This run uses the IHP SG13G2 PDK with a modified .lib file. The gates' delay, capacitance and power values were changed, so the results differ from those of the original IHP SG13G2. The other PDK files (.lef, .gds, wire RC) are unchanged.

### src/rtl/mem_access_delay_fifo.sv
// Delay FIFO for memory accesses. Each entry carries an address, its enqueue
// time and a release time. The head is popped only once its release time is
// reached, and entries always leave in order.
module mem_access_delay_fifo #(
    parameter int unsigned ADDR_W   = 5,
    parameter int unsigned DEPTH    = 8,
    parameter int unsigned TIME_W   = 16,
    parameter int unsigned DELAY_W  = 10,
    parameter int unsigned AF_LEVEL = DEPTH - 2
) (
    input  logic                      clk,
    input  logic                      reset,
    input  logic                      stall_i,
    input  logic                      flush_i,
    input  logic                      i,
    input  logic [ADDR_W-1:0]         RAM_Addr_i,
    input  logic [DELAY_W-1:0]        Delay,
    input  logic [TIME_W-1:0]         count,
    input  logic                      o,
    output logic [ADDR_W-1:0]         RAM_Addr_o,
    output logic [TIME_W-1:0]         HeadInTime,
    output logic [TIME_W-1:0]         HeadOutTime,
    output logic                      ready_o,
    output logic                      empty,
    output logic                      full,
    output logic                      almost_full,
    output logic [$clog2(DEPTH):0]    level,
    output logic                      overflow,
    output logic                      early_pop
);

    localparam int unsigned PTR_W = $clog2(DEPTH);
    localparam int unsigned LVL_W = PTR_W + 1;

    logic [ADDR_W-1:0] r_mem_addr [DEPTH];
    logic [TIME_W-1:0] r_mem_in   [DEPTH];
    logic [TIME_W-1:0] r_mem_out  [DEPTH];

    logic [PTR_W-1:0]  r_wr_ptr;
    logic [PTR_W-1:0]  r_rd_ptr;
    logic [LVL_W-1:0]  r_level;
    logic              r_overflow;
    logic              r_early_pop;
    logic              r_armed;
    logic [ADDR_W-1:0] r_head_addr;
    logic [TIME_W-1:0] r_head_in;
    logic [TIME_W-1:0] r_head_out;

    logic [TIME_W-1:0] w_out_time;
    logic [TIME_W-1:0] w_age;
    logic              w_empty;
    logic              w_full;
    logic              w_ready;
    logic              w_go;
    logic              w_pop;
    logic              w_push;
    logic [PTR_W-1:0]  w_rd_nxt;
    logic [LVL_W-1:0]  w_lvl_after_pop;
    logic [LVL_W-1:0]  w_lvl_nxt;
    logic [ADDR_W-1:0] w_head_addr_nxt;
    logic [TIME_W-1:0] w_head_in_nxt;
    logic [TIME_W-1:0] w_head_out_nxt;

    // Occupancy, wrap-safe release compare and push/pop acceptance
    always_comb begin
        w_out_time      = count + TIME_W'(Delay);
        w_age           = count - r_head_out;
        w_empty         = (r_level == LVL_W'(0));
        w_full          = (r_level == LVL_W'(DEPTH));
        w_ready         = !w_empty && !w_age[TIME_W-1];
        w_go            = r_armed && !stall_i && !flush_i;
        w_pop           = w_go && o && w_ready;
        w_push          = w_go && i && (!w_full || w_pop);
        w_rd_nxt        = r_rd_ptr + PTR_W'(w_pop);
        w_lvl_after_pop = r_level - LVL_W'(w_pop);
        w_lvl_nxt       = w_lvl_after_pop + LVL_W'(w_push);
    end

    // Next head: bypass the incoming entry when it becomes head, else read storage
    always_comb begin
        w_head_addr_nxt = r_head_addr;
        w_head_in_nxt   = r_head_in;
        w_head_out_nxt  = r_head_out;
        if ((w_push || w_pop) && (w_lvl_nxt != LVL_W'(0))) begin
            if (w_lvl_after_pop == LVL_W'(0)) begin
                w_head_addr_nxt = RAM_Addr_i;
                w_head_in_nxt   = count;
                w_head_out_nxt  = w_out_time;
            end else begin
                w_head_addr_nxt = r_mem_addr[w_rd_nxt];
                w_head_in_nxt   = r_mem_in[w_rd_nxt];
                w_head_out_nxt  = r_mem_out[w_rd_nxt];
            end
        end
    end

    // Entry storage; contents are only read once written, so no reset needed
    always_ff @(posedge clk) begin
        if (w_push) begin
            r_mem_addr[r_wr_ptr] <= RAM_Addr_i;
            r_mem_in[r_wr_ptr]   <= count;
            r_mem_out[r_wr_ptr]  <= w_out_time;
        end
    end

    // Pointers, level, sticky error flags and registered head view
    always_ff @(posedge clk or negedge reset) begin
        if (!reset) begin
            r_wr_ptr    <= '0;
            r_rd_ptr    <= '0;
            r_level     <= '0;
            r_overflow  <= 1'b0;
            r_early_pop <= 1'b0;
            r_armed     <= 1'b0;
            r_head_addr <= '0;
            r_head_in   <= '0;
            r_head_out  <= '0;
        end else begin
            r_armed <= 1'b1;
            if (flush_i) begin
                r_wr_ptr    <= '0;
                r_rd_ptr    <= '0;
                r_level     <= '0;
                r_overflow  <= 1'b0;
                r_early_pop <= 1'b0;
            end else begin
                r_wr_ptr    <= r_wr_ptr + PTR_W'(w_push);
                r_rd_ptr    <= w_rd_nxt;
                r_level     <= w_lvl_nxt;
                r_head_addr <= w_head_addr_nxt;
                r_head_in   <= w_head_in_nxt;
                r_head_out  <= w_head_out_nxt;
                if (w_go && i && w_full && !w_pop) begin
                    r_overflow <= 1'b1;
                end
                if (w_go && o && !w_empty && !w_ready) begin
                    r_early_pop <= 1'b1;
                end
            end
        end
    end

    assign RAM_Addr_o  = r_head_addr;
    assign HeadInTime  = r_head_in;
    assign HeadOutTime = r_head_out;
    assign ready_o     = w_ready;
    assign empty       = w_empty;
    assign full        = w_full;
    assign almost_full = (r_level >= LVL_W'(AF_LEVEL));
    assign level       = r_level;
    assign overflow    = r_overflow;
    assign early_pop   = r_early_pop;

endmodule

### config.mk
export PLATFORM = ihp-sg13g2
export DESIGN_NAME = mem_access_delay_fifo
export DESIGN_NICKNAME = d
export VERILOG_FILES = /design/src/rtl/mem_access_delay_fifo.sv
export SDC_FILE = /design/constraint.sdc
export NUM_CORES = 1
export LEC_CHECK = 0
export ABC_CLOCK_PERIOD_IN_PS = 2630
export BUFFER_PORTS_ARGS = -buffer_cell sg13g2_buf_2
export CAP_MARGIN = 15
export CORE_MARGIN = 24
export CORE_UTILIZATION = 45
export CTS_BUF_LIST = sg13g2_buf_8
export DETAILED_ROUTE_END_ITERATION = 6
export GPL_ROUTABILITY_DRIVEN = 0
export LIB_FILES = /design/modified/sg13g2_stdcell_typ_1p20V_25C.lib
export MAX_ROUTING_LAYER = Metal4
export PLACE_DENSITY_LB_ADDON = 0.15
export SYNTH_ARGS = -nofsm -noshare
export SYNTH_HDL_FRONTEND = slang
export SYNTH_SLANG_ARGS = --single-unit
### constraint.sdc
create_clock -name clk -period 2.63 [get_ports clk]
set_input_delay 0.263 -clock clk [delete_from_list [all_inputs] [get_ports clk]]
set_output_delay 0.263 -clock clk [all_outputs]
set_load 0.01 [all_outputs]
### ihp-sg13g2_excerpts/config.mk
# Excerpt of ihp-sg13g2/config.mk
# The design's config.mk overrides what is set with ?=.
export DONT_USE_CELLS += \
sg13g2_lgcp_1 \
sg13g2_sighold \
sg13g2_slgcp_1 \
sg13g2_dfrbp_2
export CORE_MARGIN ?= 17.5
export PLACE_DENSITY ?= 0.65
export MIN_ROUTING_LAYER    ?= Metal2
export MAX_ROUTING_LAYER    ?= Metal5
### ihp-sg13g2_excerpts/tech.lef
# Excerpt of ihp-sg13g2/lef/sg13g2_tech.lef
LAYER Metal2
  TYPE ROUTING ;
  DIRECTION VERTICAL ;
  PITCH 0.48 ;
  WIDTH 0.20 ;
END Metal2
LAYER Metal3
  TYPE ROUTING ;
  DIRECTION HORIZONTAL ;
  PITCH 0.42 ;
  WIDTH 0.20 ;
END Metal3
LAYER Metal4
  TYPE ROUTING ;
  DIRECTION VERTICAL ;
  PITCH 0.48 ;
  WIDTH 0.20 ;
END Metal4
LAYER Metal5
  TYPE ROUTING ;
  DIRECTION HORIZONTAL ;
  PITCH 0.42 ;
  WIDTH 0.20 ;
END Metal5
# Excerpt of ihp-sg13g2/lef/sg13g2_stdcell.lef
SITE CoreSite
  CLASS CORE ;
  SIZE 0.48 BY 3.78 ;
END CoreSite
### ihp-sg13g2_excerpts/setRC.tcl
# Excerpt of ihp-sg13g2/setRC.tcl
# Resistance in kohm and capacitance in pF, per um of wire. Final timing uses extracted values instead.
set_layer_rc -layer Metal2 -resistance 2.53519E-03 -capacitance 1.69121E-04
set_layer_rc -layer Metal3 -resistance 1.54329E-03 -capacitance 1.82832E-04
set_layer_rc -layer Metal4 -resistance 6.31424E-04 -capacitance 1.66454E-04
set_layer_rc -layer Metal5 -resistance 6.84051E-04 -capacitance 8.57431E-05
set_wire_rc -signal -resistance 2.07259E-03 -capacitance 1.73072E-04
set_wire_rc -clock -resistance 2.48603E-03 -capacitance 1.44812E-04
### ihp-sg13g2_excerpts/modified/cells.lib
/* modified .lib: these are not the original PDK's values */
/* Excerpt of the modified library that the flow read. It holds, for a selection of cell families,
   the type with the most instances after synthesis of the first run. It also covers part of the
   worst setup path after synthesis of the first run. Some of that path's arcs have their delay
   table, with only the index points near the path's slews and loads. Where several tables fit an
   arc's edges, the slowest sets its delay; tables that set no delay on this path are left out.
   Further tables are examples, with their first few index points only. Everything else is left out.
   */
/* /design/modified/sg13g2_stdcell_typ_1p20V_25C.lib (modified) */
library (sg13g2_stdcell_typ_1p20V_25C) {
  delay_model : table_lookup;
  capacitive_load_unit (1,pf);
  leakage_power_unit : "1pW";
  time_unit : "1ns";
  voltage_unit : "1V";
  nom_voltage : 1.2;
  power_lut_template (POWER_7x7ds1) {
    variable_1 : input_transition_time;
    variable_2 : total_output_net_capacitance;
  }
  lu_table_template (TIMING_DELAY_7x7ds1) {
    variable_1 : input_net_transition;
    variable_2 : total_output_net_capacitance;
  }
  power_lut_template (passive_POWER_7x1ds1) {
    variable_1 : input_transition_time;
  }
  cell (sg13g2_a21o_1) {
    area : 12.7008;
    pin (X) {
      direction : "output";
      function : "((A1*A2)+B1)";
      timing () {
        related_pin : "A2";
        timing_sense : positive_unate;
        timing_type : combinational;
        when : "!B1";
        cell_fall (TIMING_DELAY_7x7ds1) {
          index_1 ("0.0186, 0.0966, 0.174");
          index_2 ("0.001, 0.0234");
          values ( \
            "0.0975364, 0.160082", \
            "0.12785, 0.191034", \
            "0.148946, 0.213465" \
          );
        }
      }
    }
    pin (A1) {
      direction : "input";
      capacitance : 0.0026904;
    }
    pin (A2) {
      direction : "input";
      capacitance : 0.00277927;
    }
    pin (B1) {
      direction : "input";
      capacitance : 0.00260531;
    }
  }
  cell (sg13g2_a21oi_1) {
    area : 9.072;
    cell_leakage_power : 66.3967;
    pin (Y) {
      direction : "output";
      function : "!((A1*A2)+B1)";
    }
    pin (A1) {
      direction : "input";
      capacitance : 0.00298378;
    }
    pin (A2) {
      direction : "input";
      capacitance : 0.003019;
    }
    pin (B1) {
      direction : "input";
      capacitance : 0.00284951;
    }
  }
  cell (sg13g2_and2_1) {
    area : 9.072;
    cell_leakage_power : 134.858;
    pin (X) {
      direction : "output";
      function : "(A*B)";
      timing () {
        related_pin : "A";
        timing_sense : positive_unate;
        timing_type : combinational;
        cell_rise (TIMING_DELAY_7x7ds1) {
          index_1 ("0.0186, 0.0966");
          index_2 ("0.001, 0.0234");
          values ( \
            "0.0596677, 0.121574", \
            "0.0886385, 0.151421" \
          );
        }
      }
    }
    pin (A) {
      direction : "input";
      capacitance : 0.00190692;
    }
    pin (B) {
      direction : "input";
      capacitance : 0.00190209;
    }
  }
  cell (sg13g2_buf_1) {
    area : 7.2576;
    cell_leakage_power : 95.9758;
    pin (X) {
      direction : "output";
      function : "A";
    }
    pin (A) {
      direction : "input";
      capacitance : 0.00237656;
    }
  }
  cell (sg13g2_buf_4) {
    area : 14.5152;
    pin (X) {
      direction : "output";
      function : "A";
      timing () {
        related_pin : "A";
        timing_sense : positive_unate;
        timing_type : combinational;
        cell_rise (TIMING_DELAY_7x7ds1) {
          index_1 ("0.0186, 0.0966, 0.174");
          index_2 ("0.001, 0.0936, 0.156");
          values ( \
            "0.0673196, 0.139148, 0.180969", \
            "0.106934, 0.179886, 0.22149", \
            "0.134966, 0.210267, 0.25171" \
          );
        }
      }
    }
    pin (A) {
      direction : "input";
      capacitance : 0.00388726;
    }
  }
  cell (sg13g2_dfrbpq_1) {
    area : 48.9888;
    cell_leakage_power : 296.099;
    pin (Q) {
      direction : "output";
      function : "IQ";
      timing () {
        related_pin : "CLK";
        timing_sense : non_unate;
        timing_type : rising_edge;
        cell_rise (TIMING_DELAY_7x7ds1) {
          index_1 ("0.0186, 0.0966");
          index_2 ("0.001, 0.0234");
          values ( \
            "0.186011, 0.263652", \
            "0.230721, 0.309045" \
          );
        }
      }
    }
    pin (CLK) {
      direction : "input";
      capacitance : 0.00268659;
      internal_power () {
        rise_power (passive_POWER_7x1ds1) {
          index_1 ("0.0186, 0.0966");
          values ( \
            "0.0101631, 0.00980766" \
          );
        }
      }
    }
    pin (D) {
      direction : "input";
      capacitance : 0.00137703;
    }
    pin (RESET_B) {
      direction : "input";
      capacitance : 0.00493406;
    }
    ff (IQ,IQN) {
      clear : "RESET_B'";
      clocked_on : "CLK";
      next_state : "D";
    }
  }
  cell (sg13g2_inv_1) {
    area : 5.4432;
    cell_leakage_power : 45.3623;
    pin (Y) {
      direction : "output";
      function : "!(A)";
      timing () {
        related_pin : "A";
        timing_sense : negative_unate;
        timing_type : combinational;
        cell_rise (TIMING_DELAY_7x7ds1) {
          index_1 ("0.0186, 0.0966");
          index_2 ("0.001, 0.0234");
          values ( \
            "0.0158348, 0.0653706", \
            "0.0306717, 0.0980818" \
          );
        }
      }
    }
    pin (A) {
      direction : "input";
      capacitance : 0.00318287;
    }
  }
  cell (sg13g2_mux2_1) {
    area : 18.144;
    cell_leakage_power : 288.217;
    pin (X) {
      direction : "output";
      function : "(!S*A0)+(S*A1)";
      internal_power () {
        related_pin : "S";
        rise_power (POWER_7x7ds1) {
          index_1 ("0.0186, 0.0966");
          index_2 ("0.001, 0.0234, 0.039");
          values ( \
            "0.00671681, 0.00699845, 0.0070188", \
            "0.00664922, 0.00691658, 0.0069598" \
          );
        }
      }
    }
    pin (A0) {
      direction : "input";
      capacitance : 0.00266933;
    }
    pin (A1) {
      direction : "input";
      capacitance : 0.00276923;
    }
    pin (S) {
      direction : "input";
      capacitance : 0.0048483;
    }
  }
  cell (sg13g2_mux4_1) {
    area : 38.1024;
    pin (X) {
      direction : "output";
      function : "(A0*(!S0*!S1))+(A1*(S0*!S1))+(A2*(!S0*S1))+(A3*(S0*S1))";
      timing () {
        related_pin : "S0";
        timing_sense : negative_unate;
        timing_type : combinational;
        when : "(A2 * !A3 * S1)";
        cell_fall (TIMING_DELAY_7x7ds1) {
          index_1 ("0.0186, 0.0966");
          index_2 ("0.001, 0.0234");
          values ( \
            "0.208473, 0.295084", \
            "0.250838, 0.337297" \
          );
        }
      }
    }
    pin (A0) {
      direction : "input";
      capacitance : 0.0026711;
    }
    pin (A1) {
      direction : "input";
      capacitance : 0.00264935;
    }
    pin (A2) {
      direction : "input";
      capacitance : 0.00266981;
    }
    pin (A3) {
      direction : "input";
      capacitance : 0.0027291;
    }
    pin (S0) {
      direction : "input";
      capacitance : 0.00791883;
    }
    pin (S1) {
      direction : "input";
      capacitance : 0.00481733;
    }
  }
  cell (sg13g2_nand2_1) {
    area : 7.2576;
    cell_leakage_power : 64.184;
    pin (Y) {
      direction : "output";
      function : "!(A*B)";
    }
    pin (A) {
      direction : "input";
      capacitance : 0.00210673;
    }
    pin (B) {
      direction : "input";
      capacitance : 0.00217403;
    }
  }
  cell (sg13g2_nand4_1) {
    area : 10.8864;
    pin (Y) {
      direction : "output";
      function : "!(A*B*C*D)";
      timing () {
        related_pin : "D";
        timing_sense : negative_unate;
        timing_type : combinational;
        cell_fall (TIMING_DELAY_7x7ds1) {
          index_1 ("0.0186, 0.0966, 0.174");
          index_2 ("0.001, 0.0234");
          values ( \
            "0.0655355, 0.206103", \
            "0.0859473, 0.229088", \
            "0.099935, 0.247614" \
          );
        }
      }
    }
    pin (A) {
      direction : "input";
      capacitance : 0.00209585;
    }
    pin (B) {
      direction : "input";
      capacitance : 0.00219755;
    }
    pin (C) {
      direction : "input";
      capacitance : 0.00221122;
    }
    pin (D) {
      direction : "input";
      capacitance : 0.00218952;
    }
  }
  cell (sg13g2_nor2_1) {
    area : 7.2576;
    cell_leakage_power : 50.5833;
    pin (Y) {
      direction : "output";
      function : "!(A+B)";
    }
    pin (A) {
      direction : "input";
      capacitance : 0.00294946;
    }
    pin (B) {
      direction : "input";
      capacitance : 0.00283149;
    }
  }
  cell (sg13g2_nor3_1) {
    area : 9.072;
    pin (Y) {
      direction : "output";
      function : "!(A+B+C)";
      timing () {
        related_pin : "C";
        timing_sense : negative_unate;
        timing_type : combinational;
        cell_fall (TIMING_DELAY_7x7ds1) {
          index_1 ("0.0186, 0.0966, 0.174");
          index_2 ("0.001, 0.0234, 0.039");
          values ( \
            "0.0164662, 0.0505818, 0.0734933", \
            "0.0327221, 0.0824157, 0.107417", \
            "0.0412691, 0.106113, 0.135477" \
          );
        }
      }
    }
    pin (A) {
      direction : "input";
      capacitance : 0.00292065;
    }
    pin (B) {
      direction : "input";
      capacitance : 0.00293159;
    }
    pin (C) {
      direction : "input";
      capacitance : 0.0028118;
    }
  }
  cell (sg13g2_o21ai_1) {
    area : 9.072;
    cell_leakage_power : 148.169;
    pin (Y) {
      direction : "output";
      function : "!((A1+A2)*B1)";
      timing () {
        related_pin : "A1";
        timing_sense : negative_unate;
        timing_type : combinational;
        cell_rise (TIMING_DELAY_7x7ds1) {
          index_1 ("0.0186, 0.0966");
          index_2 ("0.001, 0.0234");
          values ( \
            "0.0695152, 0.232572", \
            "0.0991622, 0.266273" \
          );
        }
      }
      internal_power () {
        related_pin : "B1";
        rise_power (POWER_7x7ds1) {
          index_1 ("0.0186, 0.0966");
          index_2 ("0.001, 0.0234, 0.039");
          values ( \
            "0.00150174, 0.00195714, 0.00195038", \
            "0.00136574, 0.00174785, 0.0017824" \
          );
        }
      }
    }
    pin (A1) {
      direction : "input";
      capacitance : 0.00316926;
    }
    pin (A2) {
      direction : "input";
      capacitance : 0.00314016;
    }
    pin (B1) {
      direction : "input";
      capacitance : 0.00301705;
    }
  }
  cell (sg13g2_or4_1) {
    area : 14.5152;
    cell_leakage_power : 143.966;
    pin (X) {
      direction : "output";
      function : "(A+B+C+D)";
      timing () {
        related_pin : "D";
        timing_sense : positive_unate;
        timing_type : combinational;
        cell_fall (TIMING_DELAY_7x7ds1) {
          index_1 ("0.0186, 0.0966");
          index_2 ("0.001, 0.0234");
          values ( \
            "0.125238, 0.202421", \
            "0.148253, 0.22575" \
          );
        }
      }
    }
    pin (A) {
      direction : "input";
      capacitance : 0.00194089;
    }
    pin (B) {
      direction : "input";
      capacitance : 0.00187286;
    }
    pin (C) {
      direction : "input";
      capacitance : 0.00184829;
    }
    pin (D) {
      direction : "input";
      capacitance : 0.00178672;
    }
  }
  cell (sg13g2_tiehi) {
    area : 7.2576;
    cell_leakage_power : 33.6783;
    pin (L_HI) {
      direction : "output";
      function : "1";
    }
  }
  cell (sg13g2_xnor2_1) {
    area : 14.5152;
    cell_leakage_power : 148.023;
    pin (Y) {
      direction : "output";
      function : "!(A^B)";
      timing () {
        related_pin : "A";
        timing_sense : positive_unate;
        timing_type : combinational;
        when : "B";
        cell_rise (TIMING_DELAY_7x7ds1) {
          index_1 ("0.0186, 0.0966");
          index_2 ("0.001, 0.0234, 0.039");
          values ( \
            "0.0707371, 0.136676, 0.178637", \
            "0.100793, 0.167687, 0.209855" \
          );
        }
      }
    }
    pin (A) {
      direction : "input";
      capacitance : 0.00421634;
    }
    pin (B) {
      direction : "input";
      capacitance : 0.00381623;
    }
  }
}
(results with the modified .lib)
# The excerpt's cells in the synthesized netlist of the first run
# lib_cell n total_area_um2
set synth_cell_usage {}
lappend synth_cell_usage {dfrbpq_1 346 16950.1}
lappend synth_cell_usage {o21ai_1 321 2912.1}
lappend synth_cell_usage {mux2_1 288 5225.5}
lappend synth_cell_usage {nand2_1 274 1988.6}
lappend synth_cell_usage {a21oi_1 125 1134.0}
lappend synth_cell_usage {buf_1 102 740.3}
lappend synth_cell_usage {buf_4 67 972.5}
lappend synth_cell_usage {nor2_1 54 391.9}
lappend synth_cell_usage {and2_1 43 390.1}
lappend synth_cell_usage {inv_1 38 206.8}
lappend synth_cell_usage {nor3_1 28 254.0}
lappend synth_cell_usage {xnor2_1 27 391.9}
lappend synth_cell_usage {a21o_1 20 254.0}
lappend synth_cell_usage {nand4_1 19 206.8}
lappend synth_cell_usage {or4_1 11 159.7}
lappend synth_cell_usage {mux4_1 1 38.1}
lappend synth_cell_usage {tiehi 1 7.3}
lappend synth_cell_usage {{other types (23)} 288 3402.4}
lappend synth_cell_usage {{all cells} 2053 35626.2}

# Slew, load and delay along the worst setup path after synthesis of the first run
# Ideal clock, no wire load.
dict set report synth_path_start {
  path_type {input to register}
  port_arrival_ns 0.2630
}
# lib_cell arc edge_in_out in_slew_ns load_pF arc_delay_ns
set synth_arcs {}
lappend synth_arcs {buf_4 A->X rise->rise 0.0000 0.0194 0.0721}
lappend synth_arcs {xnor2_1 A->Y rise->rise 0.0341 0.0023 0.0805}
lappend synth_arcs {nand4_1 D->Y rise->fall 0.0637 0.0046 0.1001}
lappend synth_arcs {or4_1 C->X fall->fall 0.0742 0.0017 0.1667}
lappend synth_arcs {or4_1 D->X fall->fall 0.0339 0.0037 0.1391}
lappend synth_arcs {buf_4 A->X fall->fall 0.0395 0.0135 0.0771}
lappend synth_arcs {a21o_1 A2->X fall->fall 0.0248 0.0027 0.1047}
lappend synth_arcs {buf_2 A->X fall->fall 0.0265 0.0112 0.0745}
lappend synth_arcs {nand3_1 B->Y fall->rise 0.0292 0.0091 0.0452}
lappend synth_arcs {buf_8 A->X rise->rise 0.0462 0.0479 0.0833}
lappend synth_arcs {buf_4 A->X rise->rise 0.0362 0.0535 0.1171}
lappend synth_arcs {mux4_1 S0->X rise->fall 0.0658 0.0029 0.2415}
lappend synth_arcs {a221oi_1 B1->Y fall->rise 0.0409 0.0029 0.1165}
lappend synth_arcs {nor3_1 C->Y rise->fall 0.1037 0.0019 0.0355}
lappend synth_arcs {or3_1 B->X fall->fall 0.0222 0.0014 0.1163}
dict set report synth_path_end {
  t_arrival_ns 1.8332
  required_ns 2.4871
  setup_slack_ns 0.6539
}

(results with the modified .lib)
==> results of run 1 <==
-- registers in the layout, summed over array words and instances, names as in the netlist, 3 cells and up --
name,cells
HeadInTime,16
HeadOutTime,16
RAM_Addr_o,5
level,4
r_mem_addr,40
r_mem_in,128
r_mem_out,128
r_rd_ptr,3
r_wr_ptr,3
-- metal layers --
layer,global-route usage (%),vias to the layer above,wire length [um]
Metal3,16.95,432,39400
Metal2,22.42,7636,39530
Metal5,-,-,0
Metal4,0.5312,0,3790
Metal1,-,8238,-
-- cell usage after synthesis, types with 2 or more instances --
| library cell | n | area share [%] |
|---|---|---|
| a21o_1 | 20 | 0.71 |
| a21oi_1 | 125 | 3.2 |
| a21oi_2 | 2 | 0.081 |
| a221oi_1 | 56 | 2.3 |
| a22oi_1 | 37 | 1.1 |
| and2_1 | 43 | 1.1 |
| and3_1 | 15 | 0.53 |
| and4_1 | 2 | 0.081 |
| buf_1 | 102 | 2.1 |
| buf_2 | 51 | 1.3 |
| buf_4 | 67 | 2.7 |
| buf_8 | 14 | 0.93 |
| dfrbpq_1 | 346 | 48 |
| inv_1 | 38 | 0.58 |
| mux2_1 | 288 | 15 |
| nand2_1 | 274 | 5.6 |
| nand2b_1 | 15 | 0.38 |
| nand3_1 | 32 | 0.81 |
| nand3b_1 | 4 | 0.14 |
| nand4_1 | 19 | 0.58 |
| nor2_1 | 54 | 1.1 |
| nor2b_1 | 21 | 0.53 |
| nor3_1 | 28 | 0.71 |
| nor4_1 | 12 | 0.37 |
| o21ai_1 | 321 | 8.2 |
| or2_1 | 7 | 0.18 |
| or3_1 | 2 | 0.071 |
| or4_1 | 11 | 0.45 |
| xnor2_1 | 27 | 1.1 |
| xor2_1 | 10 | 0.41 |
-- stage by stage --
step                worst slack (ns)  instances
finish                        0.2111       2584
global route                0.002230       2584
CTS                          0.01535       2582
detailed placement           -0.1473       2523
global placement             -0.1197       2523
floorplan                     0.6539       2349
-- worst min-delay path by stage --
stage	from	endpoint	slack, ns	cells after the start
after floorplan	r_mem_out[5][1]	r_mem_out[5][1]	0.29	2
after global placement	r_mem_out[6][6]	r_mem_out[6][6]	0.30	2
after detailed placement	early_pop	early_pop	0.30	2
after CTS	flush_i	overflow	0.10	2
after global routing	flush_i	overflow	0.10	2
final	flush_i	overflow	0.14	2
-- worst reg2reg max path: stages (launching register included) --
cell	delay, ns
dfrbpq_1	0.34
xnor2_1	0.14
nand3_1	0.07
or4_1	0.14
or4_1	0.17
buf_1	0.12
buf_1	0.13
and3_1	0.10
nor3_2	0.15
buf_8	0.13
buf_2	0.13
buf_4	0.14
o21ai_1	0.06
a221oi_1	0.27
a21oi_2	0.08
o21ai_1	0.09
-- power groups by stage --
stage	clock (mW)	sequential [mW]	combinational, mW
6_report	2.66	7.14	1.03
3_5_place_dp	0	7.19	1.01
4_1_cts	2.69	7.13	1.02
3_3_place_gp	0	7.18	1.00
2_1_floorplan	0	7.16	0.609
5_1_grt	2.89	7.16	1.15
-- logic make-up after synthesis --
| kind of cell | Yosys count | share of synthesized area, % |
|---|---|---|
| buf+inv | 275 | 7.716 |
| mux | 289 | 14.77 |
| simple gates | 543 | 12.80 |
| other cells | 1 | 0.02037 |
| flops | 346 | 47.58 |
| compound gates | 562 | 15.60 |
| xor+xnor | 37 | 1.507 |
-- layout by cell type, fill, tap and decap left out, types with 2 or more instances in the layout --
cell | synthesis | routed
nor2b_1 | 21 | 21
nand2_1 | 274 | 274
nor4_2 | 1 | 3
a221oi_1 | 56 | 56
nand3b_1 | 4 | 4
a22oi_1 | 37 | 37
xnor2_1 | 27 | 27
buf_1 | 102 | 259
nor2_1 | 54 | 54
a21oi_2 | 2 | 5
dfrbpq_2 | 0 | 3
nor3_1 | 28 | 28
and3_1 | 15 | 15
buf_8 | 14 | 70
o21ai_1 | 321 | 321
inv_2 | 1 | 2
nand3_1 | 32 | 32
a21oi_1 | 125 | 122
a21o_1 | 20 | 20
buf_4 | 67 | 17
buf_2 | 51 | 121
nand4_1 | 19 | 19
or3_1 | 2 | 2
nand2b_1 | 15 | 15
and2_1 | 43 | 43
tiehi | 1 | 297
inv_1 | 38 | 38
and4_1 | 2 | 2
nor4_1 | 12 | 10
or4_1 | 11 | 11
xor2_1 | 10 | 10
inv_4 | 1 | 2
or2_1 | 7 | 7
mux2_1 | 288 | 288
dfrbpq_1 | 346 | 343
-- repair_timing --
item	CTS	global route
endpoints found under the setup margin	4	14
setup buffers	0	2
resized for setup	3	12
pin swaps	2	5
-- layout make-up --
class / instances / area, um^2 / share of cell area, %
clock buffer: 57 / 1344 / 3.344
clock inverter: 2 / 18.14 / 0.04513
inverter: 41 / 243.1 / 0.6047
multi-input combinational: 1431 / 15960 / 39.69
sequential: 346 / 16960 / 42.17
tie: 297 / 2156 / 5.361
timing repair buffer: 410 / 3531 / 8.782
==> metrics.txt, run 1 <==
status=finished clean; hold_buf cts=0; Synth-to-Final Area Change=12.85%; skew final=0.01601 ns; Finished Core Util=between 50 and 60%; count of pins over their slew limit=0; Chip Height=~330 um; VDD IR max=approximately 5700 uV; Tot Pwr=10.83 mW; cell count along the critical path=15; vias in the first global route=16,698; Reg-to-Reg End=HeadInTime[7]; n_diodes=0; Reg power frac=65.9%; Switching Share=between 20% and 30%; CTS buffer count=53; hold slack=0.1367 ns; io pins=84; Placed Area=38,770 um^2; Post-Syn Area=roughly 36,000 um^2; vias per cell=~6.3; combinational share of power=9.5%; CP delay by family, top=buffers and inverters; slew margin rel.=between 80% and 90%; CTS clk-pin slew, worst paths=~0.030 ns; total core area=between 70,000 and 80,000 um^2; Die Wd=between 300 and 400 um; Final period util=around 90%; Crit. End Element=flip-flop; TNS Setup=0 ns; Leak=roughly 1600 nW; Tightest Pin Transition=approximately 0.34 ns; Worst-Skew Late Latency=around 0.3 ns; share of layout cells above drive strength 1=approximately 8.8%; max incr delay on CP=between 0.3 and 0.4 ns; DRC viols=0; via count=approximately 16,000; Final setup viols=0; Tapcells=0; DRT iter0 DRCs=roughly 980; Clock Power Share=between 20% and 30%; top_reg_cell synth=dfrbpq_1; Max-Cap Viols=0; Max Fclk=413.4 MHz; R2R Setup Slk=0.21 ns; crit path launch type=flip-flop; 1st-pass router iterations=5; htree depth=3; Initial Util=between 40% and 50%; cell row count=73; Routed WL=82,720 um; Fill cells=between 4,000 and 5,000; HPWL after DPL=64,470 um; Critical Path AT=approximately 2.6 ns; library cells used by synthesis=40; synthesis warning total=1; FF-to-FF Start=HeadOutTime[10]; cell area power density=around 270 nW/um^2; max-fanout violation count=0; final hold violations=0; largest net degree at the start of global routing=9; cell chain of the critical path=xnor2_1 > nand3_1 > or4_1 > or4_1 > buf_1 > buf_1 > and3_1 > nor3_2 > buf_8 > buf_2 > buf_4 > o21ai_1 > a221oi_1 > a21oi_2 > o21ai_1; hold crit path type=input pin to flip-flop; Internal=between 8 and 9 mW; grt total ovfl=0; CTS max path bufs=3; minimum clock period after layout=about 2.4 ns; Worst Setup SP=HeadOutTime[10]; Root Driver=buf_8; Worst setup endpoint=HeadInTime[7]; RSZ-0062 raised after global routing=false; die area=around 110,000 um^2; clock sink count=about 350; Worst Reg-to-Reg Cells=15; wire per inst=32.01 um; cell count after synthesis=about 2,100; ANT nets after route=0; Avg Synthesized Cell Area=around 17 um^2; CTS tree=built; CP max-delay cell=dfrbpq_1; CP max FO=7; wire length of the first global-routing pass=around 120,000 um; Synth Register Bits=~350; port bufs=83; CP required=~2.8 ns; register area share after synthesis=47.58%; Buf+Inv Stages, Crit Path=5; Final Cell Area=around 40,000 um^2; Nets=~2,600; Crit Path Category=flip-flop to flip-flop; antenna violations before repair=0; GRT Util Overall=a little over an eighth; Sw Pwr=about 2.2 mW
No activity file was read; power rests on OpenSTA's default activity.
==> run 2, diff against run 1 <==
ABC_AREA = 1   (was unset)
CELL_PAD_IN_SITES_DETAIL_PLACEMENT = 0   (was unset)
CELL_PAD_IN_SITES_GLOBAL_PLACEMENT = 1   (was unset)
(results with the modified .lib)
==> metrics.txt, run 2 <==
status=finished clean; largest net degree at the start of global routing=9 (unchanged); post_cts resized=0 (-3); combinational share of power=9.1% (-0.4 points); cell row count=72 (-1.4%); 1st-pass router iterations=5 (unchanged); cell area power density=286.1 nW/um^2 (+6.2%); n_diodes=0 (unchanged); Max Used Layer=Metal4; wire per inst=27.51 um (-14%); top cells by count, synth=dfrbpq_1 (346), nand2_1 (335), nor2_1 (281); worst slack, placed=0.3246 ns (+0.4719 ns); Most common cell on crit path=nand2_2; wire length on Metal3=33,790 um (-14%); Crit Path Category=flip-flop to flip-flop; GRT Util Overall=12.98% (-0.61 points); PnR worst setup slack=0.3495 ns (+0.1384 ns); Final Cell Area=37,740 um^2 (-6.1%); Internal=8.661 mW (+0.33%); share of layout cells above drive strength 1=9.871% (+1.0 points); Reg power frac=66.3% (+0.4 points); ANT nets after route=0 (unchanged); CTS max path bufs=3 (unchanged); Synth Register Bits=346 (unchanged); CP required=2.78 ns (about the same); minimum clock period after layout=2.281 ns (-0.1384 ns); Post-CTS Setup Bufs=0 (unchanged); Nets=2,738 (+4.6%); hold_buf cts=0 (unchanged); HPWL after DPL=57,860 um (-10%); CTS clk-pin slew, worst paths=0.03 ns (about the same); Initial Util=45.52% (-0.38 points); via count=15,147 (-7.1%); crit path launch type=flip-flop; RSZ-0062 raised after global routing=false; Sw Pwr=2.133 mW (-2.6%); top_reg_cell synth=dfrbpq_1; clock sink count=346 (unchanged); register area share after synthesis=49.74% (+2.2 points); VDD IR max=6753 uV (+19%); Routed WL=74,420 um (-10%); Post-Syn Area=34,080 um^2 (-4.4%); cell chain of the critical path=inv_1 > a22oi_1 > nand3_1 > nor2_1 > nand2_2 > nand2_2 > nand2_2 > nand3_1 > nand3_1 > nand2_1 > nand2_2 > nor2_2 > inv_1 > nor3_1 > buf_2 > buf_1 > nor2_1 > a21oi_1; DRC viols=0 (unchanged); wire length of the first global-routing pass=113,500 um (-7.5%); Chip Height=323.2 um (-1.9%); antenna violations before repair=0 (unchanged); count of pins over their slew limit=0 (unchanged); skew final=0.008314 ns (-0.007695 ns); DRT Metal2 WL=39,270 um (-0.67%); Crit. End Element=flip-flop; Final setup viols=0 (unchanged); Synth top area share=49.74% (+2.2 points); synthesis warning total=1 (unchanged); cell count after synthesis=2,196 (+7.0%); Avg Synthesized Cell Area=15.52 um^2 (-11%); total core area=74,850 um^2 (-3.6%); htree depth=3 (unchanged); R2R Setup Slk=0.35 ns (+0.14 ns); hold crit path type=input pin to flip-flop; biggest regs=r_mem_in (128), r_mem_out (128), r_mem_addr (40); placed cell count=2,646 (+4.9%); Clock Power Share=24.7% (+0.2 points); CP max FO=8 (+1); non-filler cells, final=2,705 (+4.7%); DRT iter0 DRCs=605 (-38%); CTS tree=built; TNS Setup=0 ns (unchanged); die area=104,400 um^2 (-3.7%); slew margin rel.=77.87% (-8.6 points); Die Wd=323.2 um (-1.9%); Placed Area=36,380 um^2 (-6.2%); Synth-to-Final Area Change=10.75%; Critical Path AT=2.43 ns (-0.13 ns); max incr delay on CP=0.42 ns (+0.08 ns); port bufs=83 (unchanged); largest cells by area after synthesis=dfrbpq_1 (50%), nand2_1 (7.1%), nand3_1 (6.8%); library cells used by synthesis=32 (-20%); Final period util=86.71% (-5.3 points); Worst-Skew Late Latency=0.30 ns (about the same); most common cell after layout, fill and taps aside=dfrbpq_1; max-fanout violation count=0 (unchanged); Root Driver=buf_8; final hold violations=0 (unchanged); commonest cells after routing, fill and taps aside=dfrbpq_1 (346), nand2_1 (335), tiehi (297); CP max-delay cell=nor3_1; Max Fclk=438.5 MHz (+6.1%); Tapcells=0 (unchanged); grt total ovfl=0 (unchanged); Leak=1483 nW (-6.1%); Metal4 wire len=1360 um (-64%); Switching Share=19.76% (-0.48 points); most frequent cell after synthesis=dfrbpq_1; CTS buffer count=53 (unchanged); Fill cells=4,472 (+1.2%); Tightest Pin Transition=0.5549 ns (+0.2152 ns); vias in the first global route=15,936 (-4.6%); io pins=84 (unchanged); Synth area leader=dfrbpq_1; hold slack=0.1283 ns (-0.008353 ns); vias per cell=5.600 (-11%); Max-Cap Viols=0 (unchanged)
==> run 2: cell types whose count changed in the layout (fill, tap and decap cells not counted), sizes merged, moves of 69 or more <==
cell,change
nand2b,+166
nand3,+223
o21ai,-292
nor2b,+75
a21oi,+88
mux2,-228
inv,+73
buf,-69
nor2,+234
nand2,+101
==> run 2: per-layer routing <==
| metal | GRT usage [%] | vias up |
|---|---|---|
| Metal3 | 15.50 | 193 |
| Metal5 | - | - |
| Metal1 | - | 8004 |
| Metal2 | 22.73 | 6950 |
| Metal4 | 0.06525 | 0 |
==> run 2: cell families after synthesis <==
group	share of synthesized area (%)
other cells	0.02130
simple gates	30.03
mux	3.195
xor+xnor	0.6815
flops	49.74
buf+inv	9.675
compound gates	6.655
==> run 2: power by group through the flow <==
| stage | clock network, mW | registers [mW] | logic (mW) |
|---|---|---|---|
| 2_1_floorplan | 0 | 7.18 | 0.604 |
| 3_3_place_gp | 0 | 7.22 | 0.969 |
| 3_5_place_dp | 0 | 7.21 | 0.983 |
| 4_1_cts | 2.69 | 7.16 | 0.987 |
| 5_1_grt | 2.88 | 7.18 | 1.12 |
| 6_report | 2.67 | 7.15 | 0.978 |
==> run 2: per-stage QoR <==
stage	power, mW	util (%)
after floorplan	7.779	-
after global placement	8.184	48.59
after detailed placement	8.198	48.60
after CTS	10.83	50.42
after global routing	11.19	50.42
final	10.80	50.42
==> run 2: cell type report <==
| cell class | count | area [um^2] | share of cell area, % |
|---|---|---|---|
| sequential | 346 | 16950 | 44.91 |
| multi-input combinational | 1548 | 13820 | 36.63 |
| timing repair buffer | 341 | 2754 | 7.298 |
| tie | 297 | 2156 | 5.712 |
| clock buffer | 57 | 1344 | 3.563 |
| inverter | 114 | 696.7 | 1.846 |
| clock inverter | 2 | 16.33 | 0.04327 |
==> run 2: final timing paths <==
kind,startpoint,endpoint,cells after the start
max reg2reg,HeadOutTime[7],r_mem_addr[5][0],18
max in group asynchronous,reset,HeadInTime[0],4
min reg2reg,r_mem_addr[4][1],r_mem_addr[4][1],2
min in group asynchronous,reset,HeadOutTime[12],1
min,flush_i,level[2],2
max,HeadOutTime[7],r_mem_addr[5][0],18
==> run 2: worst max-delay path, delay by kind of cell, from the launching register on <==
family	cells	cell delay, ns
and+or+nand+nor	12	1.13
buffers and inverters	4	0.51
DFF	1	0.33
AOI/OAI and AO/OA	2	0.16
